--- src/rtl/dff_mem_fifo.sv ---
// Flip-flop memory with run-time RAM / FIFO mode, registered read port
// behind a valid/ready handshake, occupancy and sticky error flags.
module dff_mem_fifo #(
    parameter int DATA_W = 8,
    parameter int ADDR_W = 4
) (
    input  logic              clk,
    input  logic              rst,
    input  logic              mode,
    input  logic              clr,
    input  logic              wr_valid,
    output logic              wr_ready,
    input  logic [ADDR_W-1:0] wr_addr,
    input  logic [DATA_W-1:0] wr_data,
    input  logic              rd_req,
    input  logic [ADDR_W-1:0] rd_addr,
    output logic              out_valid,
    input  logic              out_ready,
    output logic [DATA_W-1:0] out_data,
    output logic [ADDR_W:0]   count,
    output logic              empty,
    output logic              full,
    output logic              ovf,
    output logic              udf
);

    localparam int DEPTH = 2 ** ADDR_W;
    localparam logic [ADDR_W:0] LP_DEPTH = (ADDR_W + 1)'(DEPTH);

    logic [DATA_W-1:0] r_mem [DEPTH];
    logic [ADDR_W-1:0] r_wptr;
    logic [ADDR_W-1:0] r_rptr;
    logic [ADDR_W:0]   r_count;
    logic              r_ovf;
    logic              r_udf;
    logic              r_mode_q;
    logic              r_out_valid;
    logic [DATA_W-1:0] r_out_data;

    logic              w_block;
    logic              w_rd_slot;
    logic              w_empty;
    logic              w_full;
    logic              w_push;
    logic              w_pop;
    logic              w_ram_wr;
    logic              w_ram_rd;
    logic              w_wr_en;
    logic              w_rd_fire;
    logic [ADDR_W-1:0] w_wr_idx;
    logic [ADDR_W-1:0] w_rd_idx;

    // A mode change is treated like clr so the new mode starts from a clean state.
    assign w_block   = clr || (mode != r_mode_q);
    assign w_rd_slot = !r_out_valid || out_ready;
    assign w_empty   = (r_count == '0);
    assign w_full    = (r_count == LP_DEPTH);

    assign wr_ready  = !w_block && (!mode || !w_full);

    assign w_push    = mode && wr_valid && wr_ready;
    assign w_pop     = !w_block && mode && rd_req && !w_empty && w_rd_slot;
    assign w_ram_wr  = !w_block && !mode && wr_valid;
    assign w_ram_rd  = !w_block && !mode && rd_req && w_rd_slot;

    assign w_wr_en   = w_push || w_ram_wr;
    assign w_rd_fire = w_pop || w_ram_rd;
    assign w_wr_idx  = mode ? r_wptr : wr_addr;
    assign w_rd_idx  = mode ? r_rptr : rd_addr;

    always_ff @(posedge clk) begin
        if (w_wr_en) begin
            r_mem[w_wr_idx] <= wr_data;
        end
    end

    always_ff @(posedge clk or posedge rst) begin
        if (rst) begin
            r_wptr   <= '0;
            r_rptr   <= '0;
            r_count  <= '0;
            r_ovf    <= 1'b0;
            r_udf    <= 1'b0;
            r_mode_q <= 1'b0;
        end else if (w_block) begin
            r_wptr   <= '0;
            r_rptr   <= '0;
            r_count  <= '0;
            r_ovf    <= 1'b0;
            r_udf    <= 1'b0;
            r_mode_q <= mode;
        end else if (mode) begin
            if (w_push) begin
                r_wptr <= r_wptr + 1'b1;
            end
            if (w_pop) begin
                r_rptr <= r_rptr + 1'b1;
            end
            case ({w_push, w_pop})
                2'b10:   r_count <= r_count + 1'b1;
                2'b01:   r_count <= r_count - 1'b1;
                default: r_count <= r_count;
            endcase
            if (wr_valid && w_full) begin
                r_ovf <= 1'b1;
            end
            if (rd_req && w_empty) begin
                r_udf <= 1'b1;
            end
        end
    end

    // Read-before-write falls out of sampling r_mem with non-blocking updates.
    always_ff @(posedge clk or posedge rst) begin
        if (rst) begin
            r_out_valid <= 1'b0;
            r_out_data  <= '0;
        end else if (w_block) begin
            r_out_valid <= 1'b0;
        end else if (w_rd_fire) begin
            r_out_valid <= 1'b1;
            r_out_data  <= r_mem[w_rd_idx];
        end else if (r_out_valid && out_ready) begin
            r_out_valid <= 1'b0;
        end
    end

    assign out_valid = r_out_valid;
    assign out_data  = r_out_data;
    assign count     = r_count;
    assign empty     = w_empty;
    assign full      = w_full;
    assign ovf       = r_ovf;
    assign udf       = r_udf;

endmodule

--- config.mk ---
export PLATFORM = ihp-sg13g2
export DESIGN_NAME = dff_mem_fifo
export DESIGN_NICKNAME = d
export VERILOG_FILES = /design/src/rtl/dff_mem_fifo.sv
export SDC_FILE = /design/constraint.sdc
export NUM_CORES = 1
export LEC_CHECK = 0
export ABC_AREA = 1
export BUFFER_PORTS_ARGS = -buffer_cell sg13g2_buf_2
export CORE_ASPECT_RATIO = 1.25
export CORE_MARGIN = 24
export CORE_UTILIZATION = 30
export DETAILED_ROUTE_END_ITERATION = 6
export SLEW_MARGIN = 20
export SYNTH_ARGS = -nofsm -noshare
export SYNTH_HDL_FRONTEND = slang
export SYNTH_SLANG_ARGS = --single-unit
--- constraint.sdc ---
create_clock -name clk -period 3.79 [get_ports clk]
set_input_delay 0.5685 -clock clk [delete_from_list [all_inputs] [get_ports clk]]
set_output_delay 0.5685 -clock clk [all_outputs]
set_load 0.05 [all_outputs]
# Word level (Yosys, flattened, before mapping)
# Memory sizes are Yosys's and may differ from the RTL's. A register that Yosys moved wholly into a read port is not among the register bits.
# Index checks and enable logic that the tools add are counted.
# W data, S select, Z words.
[word_totals]
mem_bits_rw = 128
ff_bits = 17
inputBits = 23
elab_cells = 77
output_inout_bits = 19
mem_count = 1
[memory_table]
columns = ["name", "depth", "word_bits", "read_ports", "rd_ports_with_merged_regs", "write_ports", "line", "source"]
rows = [
  ["r_mem", 16, 8, 1, 1, 1, "30", "logic [DATA_W-1:0] r_mem [DEPTH];"],
]
[op_classes]
n_eq_ne = 4
n_bitwise = 1
n_mux = 22
add_sub_neg = 4
reduce_logical = 38
[ops]
columns = ["op", "n"]
rows = [
  ["$mux W4", 8],
  ["$logic_and A1 B1 Y1", 14],
  ["$reduce_and A2 Y1", 6],
  ["$mux W1", 11],
  ["$mux W5", 2],
  ["$pmux W5 S2", 1],
  ["$reduce_bool A2 Y1", 5],
  ["$add A4 B1 Y4 const B", 2],
  ["$reduce_bool A3 Y1", 2],
  ["$add A5 B1 Y5 const B", 1],
  ["$eq A5 B5 Y1 const B", 1],
  ["$logic_not A1 Y1", 5],
  ["$logic_not A5 Y1", 1],
  ["$logic_or A1 B1 Y1", 5],
  ["$sub A5 B1 Y5 const B", 1],
  ["$eq A2 B1 Y1 const B", 1],
  ["$eq A2 B2 Y1 const B", 1],
  ["$ne A1 B1 Y1", 1],
  ["$not A1 Y1", 1],
]

# Depth between registers and ports, before layout
# Gate-level depths: netlist of run 1.
[logic_depth]
word_depth = 11
mapped_depth = 13
depth_no_buf = 13

# Worst setup path after synthesis of run 1
# Ideal clock, no wire load.
[synth_path]
kind = "input to register"
from = "input clr"
to = "memory r_mem[14][0]"
setup_slack_ns = 1.787
arrival_ns = 1.874
required_ns = 3.662
cell_stages = 10
n_path_buf = 2
path_cell_list = "inv_4 -> nand3_1 -> o21ai_1 -> and2_1 -> nor2b_2 -> and2_2 -> buf_8 -> nand2_2 -> buf_8 -> o21ai_1"
[synth_between]
elab_chain_len = 7
elab_cells_between_ends = 9
cone_classes = "mux (2); reduce/logical (7)"
[synth_rtl]
columns = ["element", "line", "source"]
rows = [
  ["from (decl)", "10", "input logic clr,"],
  ["$logic_or A1 B1 Y1", "54", "assign w_block = clr || (mode != r_mode_q);"],
  ["$logic_not A1 Y1", "59", "assign wr_ready = !w_block && (!mode || !w_full);"],
  ["$logic_and A1 B1 Y1", "59", ""],
  ["net wr_ready", "12", "output logic wr_ready,"],
  ["$logic_and A1 B1 Y1", "61", "assign w_push = mode && wr_valid && wr_ready;"],
  ["$logic_or A1 B1 Y1", "66", "assign w_wr_en = w_push || w_ram_wr;"],
  ["$mux W1", "72", "if (w_wr_en) begin"],
  ["$mux W1 (not written as such)", "73", "r_mem[w_wr_idx] <= wr_data;"],
  ["to (decl)", "30", ""],
]
# The timed path passes the listed nets, and every way through them passes these cells.

# Final worst setup path of run 1
[layout_path]
from = "input mode"
to = "register r_out_data[7] (netlist: out_data[7]), read port of r_mem"
[layout_between]
elab_chain_len = 9
elab_cells_between_ends = 15
cone_classes = "eq/ne (1); mux (1); bitwise (1); reduce/logical (12)"
[layout_rtl]
columns = ["element", "line", "source"]
rows = [
  ["from (decl)", "9", "input logic mode,"],
  ["$ne A1 B1 Y1", "54", ""],
  ["$logic_or A1 B1 Y1", "54", ""],
  ["$logic_not A1 Y1", "62, 64", ""],
  ["$logic_and A1 B1 Y1 (4 in series)", "62", "assign w_pop = !w_block && mode && rd_req && !w_empty && w_rd_slot;"],
  ["$logic_or A1 B1 Y1", "67", "assign w_rd_fire = w_pop || w_ram_rd;"],
  ["$reduce_and A2 Y1 (no source line)", "--", ""],
  ["to (decl)", "38", "logic [DATA_W-1:0] r_out_data;"],
]
# Parallel ways exist; a longest one is shown, timed or not.
# A chain may end at the register's enable or synchronous reset.

==> results of run 1 <==
sequential cells by signal (all words and copies together), names as in the netlist:
signal,count
r_mode_q,1
r_mem,128
udf,1
out_data,8
r_rptr,4
ovf,1
out_valid,1
count,5
r_wptr,4
routing by layer:
metal	share of wire	up-vias
Metal5	0	-
Metal4	0.029	0
Metal2	0.56	2943
Metal1	-	3418
Metal3	0.41	124
worst min-delay path by stage:
| stage | to | slack, ns | depth (start not counted) |
|---|---|---|---|
| floorplan | r_wptr[3] | 0.26 | 1 |
| global placement | ovf | 0.27 | 2 |
| detailed placement | r_wptr[3] | 0.28 | 1 |
| CTS | r_wptr[3] | 0.28 | 1 |
| global route | r_mem[2][5] | 0.30 | 2 |
| finish | r_wptr[3] | 0.28 | 1 |
metrics by stage:
step                      cells  utilization  power, W  cell area [um^2]
final                      1144        0.364   0.00481             16700
after global routing       1144        0.364   0.00496             16700
after global placement     1088        0.330   0.00299             15200
after CTS                  1144        0.364   0.00482             16700
after detailed placement   1088        0.330   0.00300             15200
after floorplan            1015            -   0.00287             15000
final cells by class:
cell class | instances | area (um^2)
clock buffers | 49 | 1500
clock inverters | 7 | 38.1
fillers | 2950 | 29300
inverters | 57 | 323
multi-input cells | 620 | 5440
flip-flops and latches | 153 | 7500
tie cells | 128 | 929
repair buffers | 130 | 1020
Yosys cell counts:
cell and n:
nand3_1 98, buf_8 13, and2_2 2, nand2_1 147
dfrbpq_1 153, a21o_1 8, o21ai_1 154, buf_1 11
and2_1 6, tiehi 1, a21oi_1 33, buf_2 14
xnor2_1 4, inv_1 52, nand2_2 23, inv_4 1
dlygate4sd2_1 8, nor3_1 7, nor2_2 8, nand4_1 1
inv_2 4, nand2b_1 99, nor2b_1 2, nor2b_2 1
nor2_1 24, buf_4 11, a22oi_1 2, a21oi_2 1
logic make-up after synthesis:
group	synth area share
simple gates	0.252
compound gates	0.131
flops	0.533
buf+inv	0.0791
xor+xnor	0.00413
other cells	0.000516
critical path, delay by kind of cell:
family | cells | cell delay [ns]
AOI/OAI and AO/OA | 5 | 0.82
buffers and inverters | 5 | 0.77
and+or+nand+nor | 2 | 0.15
power groups by stage:
stage / registers [W] / logic, W / clock network (W)
final: 0.00256 / 0.000420 / 0.00183
after global routing: 0.00258 / 0.000468 / 0.00192
after CTS: 0.00256 / 0.000420 / 0.00183
after detailed placement: 0.00258 / 0.000416 / 0
after global placement: 0.00258 / 0.000408 / 0
after floorplan: 0.00259 / 0.000283 / 0
==> flow_summary.yaml, run 1 <==
run_status:
  outcome: "finished, violations left"
  violations: "fanout limit"
synth:
  synth_cell_types: 28
  synth_largest_area_cell: "dfrbpq_1"
  synthTopCellsByArea: "dfrbpq_1 (53%), o21ai_1 (9.9%), nand2_1 (7.6%)"
  synth_cells: 888
  syn_avg_cell_area_um2: 15.8
  yosysTopAreaCellShare: 0.533
  syn-cell-area_um2: 14100
  ys_ff_latch: 153
  synth_seq_area_share: 0.533
  yosys_warnings: 1
cts:
  cts_buffer_depth: 3
  postCtsSetupBuffers: 0
  postCtsHoldBufs: 0
  clock_sinks: 153
  insertion_delay_ns: 0.37
  htreeDepth: 5
  cts_root_buffer: "buf_8"
  cts_resized: 0
  clk_pin_slew_worst_paths_ns: 0.03
  cts_buffers: 49
  cts_tree: "built"
floorplanning:
  die_h_um: 290
  initial_core_util: 0.305
  ios: 42
  coreArea_um2: 46100
  die_w_um: 242
  num_rows: 63
  dieArea_um2: 70100
  tapCellCount: 0
detailed_routing:
  dr.pass1.iters: 4
  drc_errors: 0
  wl_per_cell_um: 24.3
  detail-route-antenna-nets: 0
  wl_metal3_mm: 11.5
  routed_wl_mm: 27.8
  metal2_length_mm: 15.6
  num_vias: 6485
  vias_per_cell: 5.67
  drt_iter0_markers: 306
  dr_wl_metal4_um: 815
hold_path:
  holdCritStartpoint: "r_wptr[3]"
  min_path_type: "flop to flop"
timing:
  timing.hold.ws_ns: 0.283
  post-route-period-util: 0.550
  fin_crit_ns: 2.09
  fin_ws_ns: 1.70
  drv_slew: 0
  setup_viol: 0
  max_freq_mhz: 479
  rsz0062_at_grt: "no"
  tightest_slew_ns: 0.534
  fin_setup_tns_ns: 0
  slew_headroom: 0.787
  drv_fanout: 1
  finClkSkew_ns: 0.00627
  finalHoldViolCount: 0
worst_setup_path:
  cp-start-kind: "input pin"
  cp_slowest_stage_delay_ns: 0.46
  cp.arrival_ns: 2.34
  path_cells: "buf_2 > buf_1 > o21ai_1 > inv_2 > buf_1 > buf_1 > a21oi_1 > o21ai_1 > nand3_1 > nand3_1 > a21oi_1 > a21o_1"
  reg2regPathDepth: 12
  critical_path_class: "input pin to flop"
  endpoint: "out_data[7]"
  critPathCaptureType: "flop"
  crit_start: "mode"
  required_ns: 4.04
  timing.rr.end: "out_data[6]"
  cpMostUsedCell: "buf_1"
  r2r_start: "r_rptr[2]"
  r2r_slack_ns: 1.93
  crit_fanout: 8
  cp_slowest_cell: "o21ai_1"
layout:
  nNetsFinal: 1162
  area_delta_synth_final_pct: 19.2
  drive_gt1_frac: 0.114
  final_common_cell: "o21ai_1"
  antenna_cells: 0
  mostFrequentLayoutCells: "o21ai_1 (154), dfrbpq_1 (153), nand2_1 (147), tiehi (128), nand2b_1 (99)"
place:
  gp_congestion: 0.511
  preCtsSetupSlack_ns: 1.39
  dp_hpwl_mm: 21.0
  io_buffers: 41
power:
  combPwrFrac: 0.087
  p_clk_frac: 0.380
  leakagePower_nw: 1920
  power.switching_w: 0.000897
  ir_worst_vdd_mv: 6.17
  p_int_w: 0.00391
  p_seq_frac: 0.533
  swShare: 0.187
  p_per_area_nw_per_um2: 287
global_route:
  antenna_found_initial: 0
  grt_pass1_vias: 6467
  gr-max-usage-layer: "Metal2"
  grt_pass1_wl_mm: 43.0
  grtUsagemetal3: 0.0793
  metal2_usage: 0.137
  overflow: 0
  grt_use_total: 0.0527
  grt_max_degree: 17
  grt_use_metal4: 0.000307
flow_run:
  maxCapViolations: 0
Note: power is estimated with default switching activity, not from simulation.
==> run 2: changes to the inputs <==
==> constraint.sdc (replaced) <==
create_clock -name clk -period 1.9 [get_ports clk]
set_input_delay 0.285 -clock clk [delete_from_list [all_inputs] [get_ports clk]]
set_output_delay 0.285 -clock clk [all_outputs]
set_load 0.05 [all_outputs]
==> run 2 against run 1 <==
Against the previous run:
- the run still ends with fanout limit unresolved
- first-iteration DRC count is 24% higher
- sequential share of layout area decreased by 0.71 points
- count of clock-buffer cells in the layout did not move
==> flow_summary.yaml, run 2 (synthesis results as in run 1) <==
timing:
  fin_ws_ns: 0.296
  fin_crit_ns: 1.60
  drv_slew: 0
  slew_headroom: 0.878
  post-route-period-util: 0.844
  rsz0062_at_grt: "no"
  tightest_slew_ns: 0.305
  setup_viol: 0
  fin_setup_tns_ns: 0
  finClkSkew_ns: 0.0127
  drv_fanout: 1
  finalHoldViolCount: 0
  max_freq_mhz: 623
power:
  combPwrFrac: 0.090
  power.switching_w: 0.00177
  swShare: 0.185
  p_seq_frac: 0.533
  ir_worst_vdd_mv: 18.2
  p_per_area_nw_per_um2: 563
  p_clk_frac: 0.377
  p_int_w: 0.00782
  leakagePower_nw: 1900
global_route:
  overflow: 0
  grt_use_total: 0.0529
  antenna_found_initial: 0
  grt_pass1_vias: 6406
  grt_max_degree: 17
  grt_pass1_wl_mm: 42.6
floorplanning:
  initial_core_util: 0.305
  dieArea_um2: 70100
  tapCellCount: 0
  num_rows: 63
  die_h_um: 290
  coreArea_um2: 46100
  ios: 42
  die_w_um: 242
detailed_routing:
  drc_errors: 0
  routed_wl_mm: 27.9
  num_vias: 6539
  wl_metal3_mm: 11.4
  dr_wl_metal4_um: 953
  detail-route-antenna-nets: 0
  metal2_length_mm: 15.5
  vias_per_cell: 5.65
  drt_iter0_markers: 378
  wl_per_cell_um: 24.1
  dr.pass1.iters: 5
place:
  place_inst: 1102
  preCtsSetupSlack_ns: 0.0661
  placed_area_um2: 15500
  dp_hpwl_mm: 21.4
  gp_congestion: 0.506
  io_buffers: 41
cts:
  cts_resized: 0
  clk_pin_slew_worst_paths_ns: 0.03
  insertion_delay_ns: 0.38
  clock_sinks: 153
  cts_buffer_depth: 3
  postCtsSetupBuffers: 0
  cts_root_buffer: "buf_8"
  htreeDepth: 5
  cts_buffers: 49
  cts_tree: "built"
  postCtsHoldBufs: 0
layout:
  nNetsFinal: 1176
  post-route-util: 0.370
  regMostFlops: "r_mem"
  fin_cells: 1158
  antenna_cells: 0
  area_delta_synth_final_pct: 21.2
  final_common_cell: "o21ai_1"
  largest_reg_flops: 128
  final_cell_area_um2: 17000
  mostFrequentLayoutCells: "o21ai_1 (154), dfrbpq_1 (149), nand2_1 (147), tiehi (128), nand2b_1 (99)"
  drive_gt1_frac: 0.136
worst_setup_path:
  reg2regPathDepth: 10
  required_ns: 2.16
  cp-start-kind: "flop"
  critPathCaptureType: "flop"
  crit_start: "r_rptr[0]"
  cp.arrival_ns: 1.86
  r2r_start: "r_rptr[0]"
  crit_fanout: 8
  critical_path_class: "flop to flop"
hold_path:
  min_path_cells: 1
  holdCritStartpoint: "mode"
  min_path_type: "input pin to flop"
run_status:
  outcome: "finished, violations left"
  violations: "fanout limit"
flow_run:
  maxCapViolations: 0
[run 2: cell count changes in the layout (fill, tap and decap cells not counted), sizes merged]
cell,before,now
buf,179,193
[run 2: area by class of cell]
type / count / area (um^2)
timing repair buffer: 144 / 1300
sequential: 153 / 7500
tie: 128 / 929
clock buffer: 49 / 1500
inverter: 57 / 323
fill: 2977 / 29000
clock inverter: 7 / 38.1
multi-input combinational: 620 / 5440
[run 2: final timing paths]
kind	end	slack, ns
setup / recovery	out_data[5]	0.30
hold / removal	r_mode_q	0.05
setup reg to reg	out_data[5]	0.30
hold reg to reg	r_wptr[3]	0.28
max in group asynchronous	out_data[7]	1.27
min in group asynchronous	r_wptr[2]	0.25
[run 2: worst max-delay path, cell delays in order, from the launching register on]
cell,delay (ns)
dfrbpq_1,0.19
nand2_1,0.06
o21ai_1,0.09
buf_1,0.20
buf_1,0.23
buf_1,0.21
nand3_1,0.13
nand3_1,0.07
nand3_1,0.10
a21oi_1,0.11
a21o_1,0.10
[run 2: routing by layer]
metal   GRT usage  part of all wire
Metal2      0.137              0.56
Metal3     0.0788              0.41
Metal4    0.00166             0.034
Metal5          0            0.0018
[run 2: through the flow]
step                      total power [W]  hold slack (ns)
final                             0.00960           0.0485
after global routing              0.00992           0.0298
after floorplan                   0.00573            0.259
after global placement            0.00598            0.275
after detailed placement          0.00600            0.277
after CTS                         0.00963           0.0245
[run 2: power groups by stage]
stage | clock network [W] | logic (W) | registers [W]
after floorplan | 0 | 0.000565 | 0.00516
after global placement | 0 | 0.000836 | 0.00515
after detailed placement | 0 | 0.000853 | 0.00515
after CTS | 0.00365 | 0.000859 | 0.00512
after global routing | 0.00381 | 0.000960 | 0.00515
final | 0.00362 | 0.000860 | 0.00511
==> run 3: changes to the inputs <==
--- a/config.mk
+++ b/config.mk
@@ -5,7 +5,7 @@
 export SDC_FILE = /design/constraint.sdc
 export NUM_CORES = 1
 export LEC_CHECK = 0
-export ABC_AREA = 1
+export ABC_AREA = 0
 export BUFFER_PORTS_ARGS = -buffer_cell sg13g2_buf_2
 export CORE_ASPECT_RATIO = 1.25
 export CORE_MARGIN = 24
==> constraint.sdc (replaced) <==
create_clock -name clk -period 1.6 [get_ports clk]
set_input_delay 0.24 -clock clk [delete_from_list [all_inputs] [get_ports clk]]
set_output_delay 0.24 -clock clk [all_outputs]
set_load 0.05 [all_outputs]
==> run 3 against run 2 <==
Against the previous run:
- the flow still finishes with violations (fanout limit)
- die area grew 0.52%
- final cell count is 23% lower
- power grew 19%
- setup slack worse by 0.25 ns
- first-iteration DRC count shrank 48%
- via count decreased by 19%
- non-clock buffer count is 13 lower
- sequential power increased by 18%
- sequential share of layout area decreased by 0.84 points
- critical path depth shrank 3
- clock skew hardly changed
- core utilization grew 0.62 points
==> flow_summary.yaml, run 3 <==
hold_path:
  min_path_cells: 2
  min_path_type: "input pin to flop"
  worstHoldEndpoint: "r_mem[15][0]"
  holdCritStartpoint: "wr_data[0]"
timing:
  drv_slew: 0
  rsz0062_at_grt: "yes"
  fin_crit_ns: 1.56
  drv_fanout: 1
  fin_setup_tns_ns: 0
  slew_headroom: 0.796
  post-route-period-util: 0.974
  setup_viol: 0
  timing.hold.ws_ns: 0.0802
  max_freq_mhz: 642
  finClkSkew_ns: 0.0124
  tightest_slew_ns: 0.512
  finalHoldViolCount: 0
worst_setup_path:
  path_buf_inv: 4
  reg2regPathDepth: 9
  critical_path_class: "flop to output pin"
  crit_start: "count[1]"
  r2r_slack_ns: 0.10
  r2r_start: "r_mode_q"
  cp.arrival_ns: 1.32
  crit_family: "buffers and inverters"
  critPathCaptureType: "output pin"
  cp_slowest_cell: "dfrbpq_2"
  required_ns: 1.36
  cp_slowest_stage_delay_ns: 0.18
  cp-start-kind: "flop"
  timing.rr.end: "r_mem[11][2]"
  crit_fanout: 2
  path_cells: "nor4_2 > a221oi_1 > buf_2 > nor2_2 > buf_8 > inv_8 > buf_16"
cts:
  htreeDepth: 5
  cts_buffer_depth: 3
  cts_root_buffer: "buf_8"
  clock_sinks: 153
  cts_tree: "built"
  insertion_delay_ns: 0.38
  clk_pin_slew_worst_paths_ns: 0.03
  cts_buffers: 49
synth:
  synth_comb_area_leader: "multiplexers"
  synth_seq_area_share: 0.530
  syn_avg_cell_area_um2: 21.9
  syn-cell-area_um2: 14100
  synth-xor-area-share: 0.00924
  synth_mux_area_frac: 0.260
  synthTopCellsByArea: "dfrbpq_1 (53%), mux2_1 (21%), mux4_1 (5.1%)"
  yosysTopAreaCellShare: 0.530
  synth_most_common_cell: "mux2_1"
  synth-simple-area-share: 0.0893
  synth_cells: 646
  synth-compound-area-share: 0.0360
  synthFlopType: "dfrbpq_1"
  yosys_warnings: 1
  ys_ff_latch: 153
  synth_common_cells: "mux2_1 (163), dfrbpq_1 (153), inv_1 (54), buf_1 (33), nor2_1 (25)"
  synth_cell_types: 34
  synth_largest_area_cell: "dfrbpq_1"
detailed_routing:
  dr.pass1.iters: 4
  vias_per_cell: 5.92
  drt_iter0_markers: 198
  wl_metal3_mm: 11.4
  dr_wl_metal4_um: 794
  drc_errors: 0
  wl_per_cell_um: 30.2
  detail-route-antenna-nets: 0
  routed_wl_mm: 27.0
  metal2_length_mm: 14.8
  num_vias: 5295
floorplanning:
  tapCellCount: 0
  initial_core_util: 0.306
  dieArea_um2: 70400
  ios: 42
  die_h_um: 291
  num_rows: 63
  die_w_um: 242
  coreArea_um2: 46200
global_route:
  grt_max_degree: 17
  overflow: 0
  grt_use_total: 0.0518
  grt_pass1_wl_mm: 41.0
  antenna_found_initial: 0
  grt_pass1_vias: 5627
layout:
  final_common_cell: "mux2_1"
  antenna_cells: 0
  post-route-util: 0.376
  drive_gt1_frac: 0.158
  nFillCells: 2785
  largest_reg_flops: 128
  mostFrequentLayoutCells: "mux2_1 (163), dfrbpq_1 (150), tiehi (128), inv_1 (59)"
  nNetsFinal: 912
  area_delta_synth_final_pct: 22.7
  regMostFlops: "r_mem"
run_status:
  violations: "fanout limit"
  outcome: "finished, violations left"
place:
  io_buffers: 41
  gp_congestion: 0.518
  dp_hpwl_mm: 20.6
power:
  ir_worst_vdd_mv: 12.5
  leakagePower_nw: 1930
  p_per_area_nw_per_um2: 656
  p_total_w: 0.0114
flow_run:
  maxCapViolations: 0
-- run 3: cell count changes after synthesis, moves of 9 or more --
cell and change:
nand3_1 -76, nor3_2 +9, nand2_1 -133, mux2_1 +163, mux4_1 +19, a21oi_1 -17
nand2_2 -23, buf_1 +22, nand2b_1 -92, o21ai_1 -136, nand4_1 +9
-- run 3: where the power goes --
group	switching [W]	internal [W]	total, W
Clock	0.00133	0.00298	0.00431
Combinational	0.000490	0.000548	0.00104
Sequential	0.000180	0.00586	0.00604
-- run 3: layout make-up --
class,count,area (um^2),area share
flip-flops and latches,153,7500,0.432
multi-input cells,372,5590,0.322
clock buffers,49,1500,0.0866
repair buffers,131,1490,0.0859
tie cells,128,929,0.0535
inverters,54,308,0.0178
clock inverters,7,38.1,0.00219
-- run 3: how the worst max path moves through the flow --
stage	to	slack (ns)	cells after the start
finish	wr_ready	0.04	7
global route	wr_ready	-0.09	7
CTS	wr_ready	-0.01	7
detailed placement	out_data[7]	-0.0007	10
global placement	out_data[7]	0.03	10
floorplan	r_mem[13][0]	0.14	8
-- run 3: worst register-to-register path, delay by kind of cell (launching register included) --
family	cells	stage delay [ns]
buffers and inverters	4	0.51
AND/OR/NAND/NOR	3	0.31
multiplexers	1	0.17
flip-flops	1	0.18
AO/OA/AOI/OAI	1	0.22
-- run 3: metal layers --
layer | track usage | share of wire | vias up
Metal3 | 0.0801 | 0.42 | 110
Metal5 | 0 | 0 | -
Metal4 | 0.000918 | 0.029 | 0
Metal1 | - | - | 2756
Metal2 | 0.131 | 0.55 | 2429
-- run 3: logic make-up after synthesis --
| logic type | after synthesis |
|---|---|
| compound gates | 51 |
| buf+inv | 120 |
| other cells | 1 |
| xor+xnor | 9 |
| simple gates | 130 |
| flops | 153 |
| mux | 182 |
-- run 3: through the flow --
step           std cells  instance area [um^2]  setup slack, ns
2_1_floorplan        773                 15100            0.142
3_3_place_gp         832                 15700           0.0275
3_5_place_dp         832                 15700        -0.000692
4_1_cts              892                 17300          -0.0119
5_1_grt              894                 17400          -0.0863
6_report             894                 17400           0.0416
-- run 3: repair_timing --
action / 4_1_cts / 5_1_grt
resized for setup: 9 / 5
setup buffers: 4 / 2
pin swaps: 3 / 3
hold buffers: 0 / 0
endpoints found under the setup margin: 2 / 61
gates cloned: 0 / 0
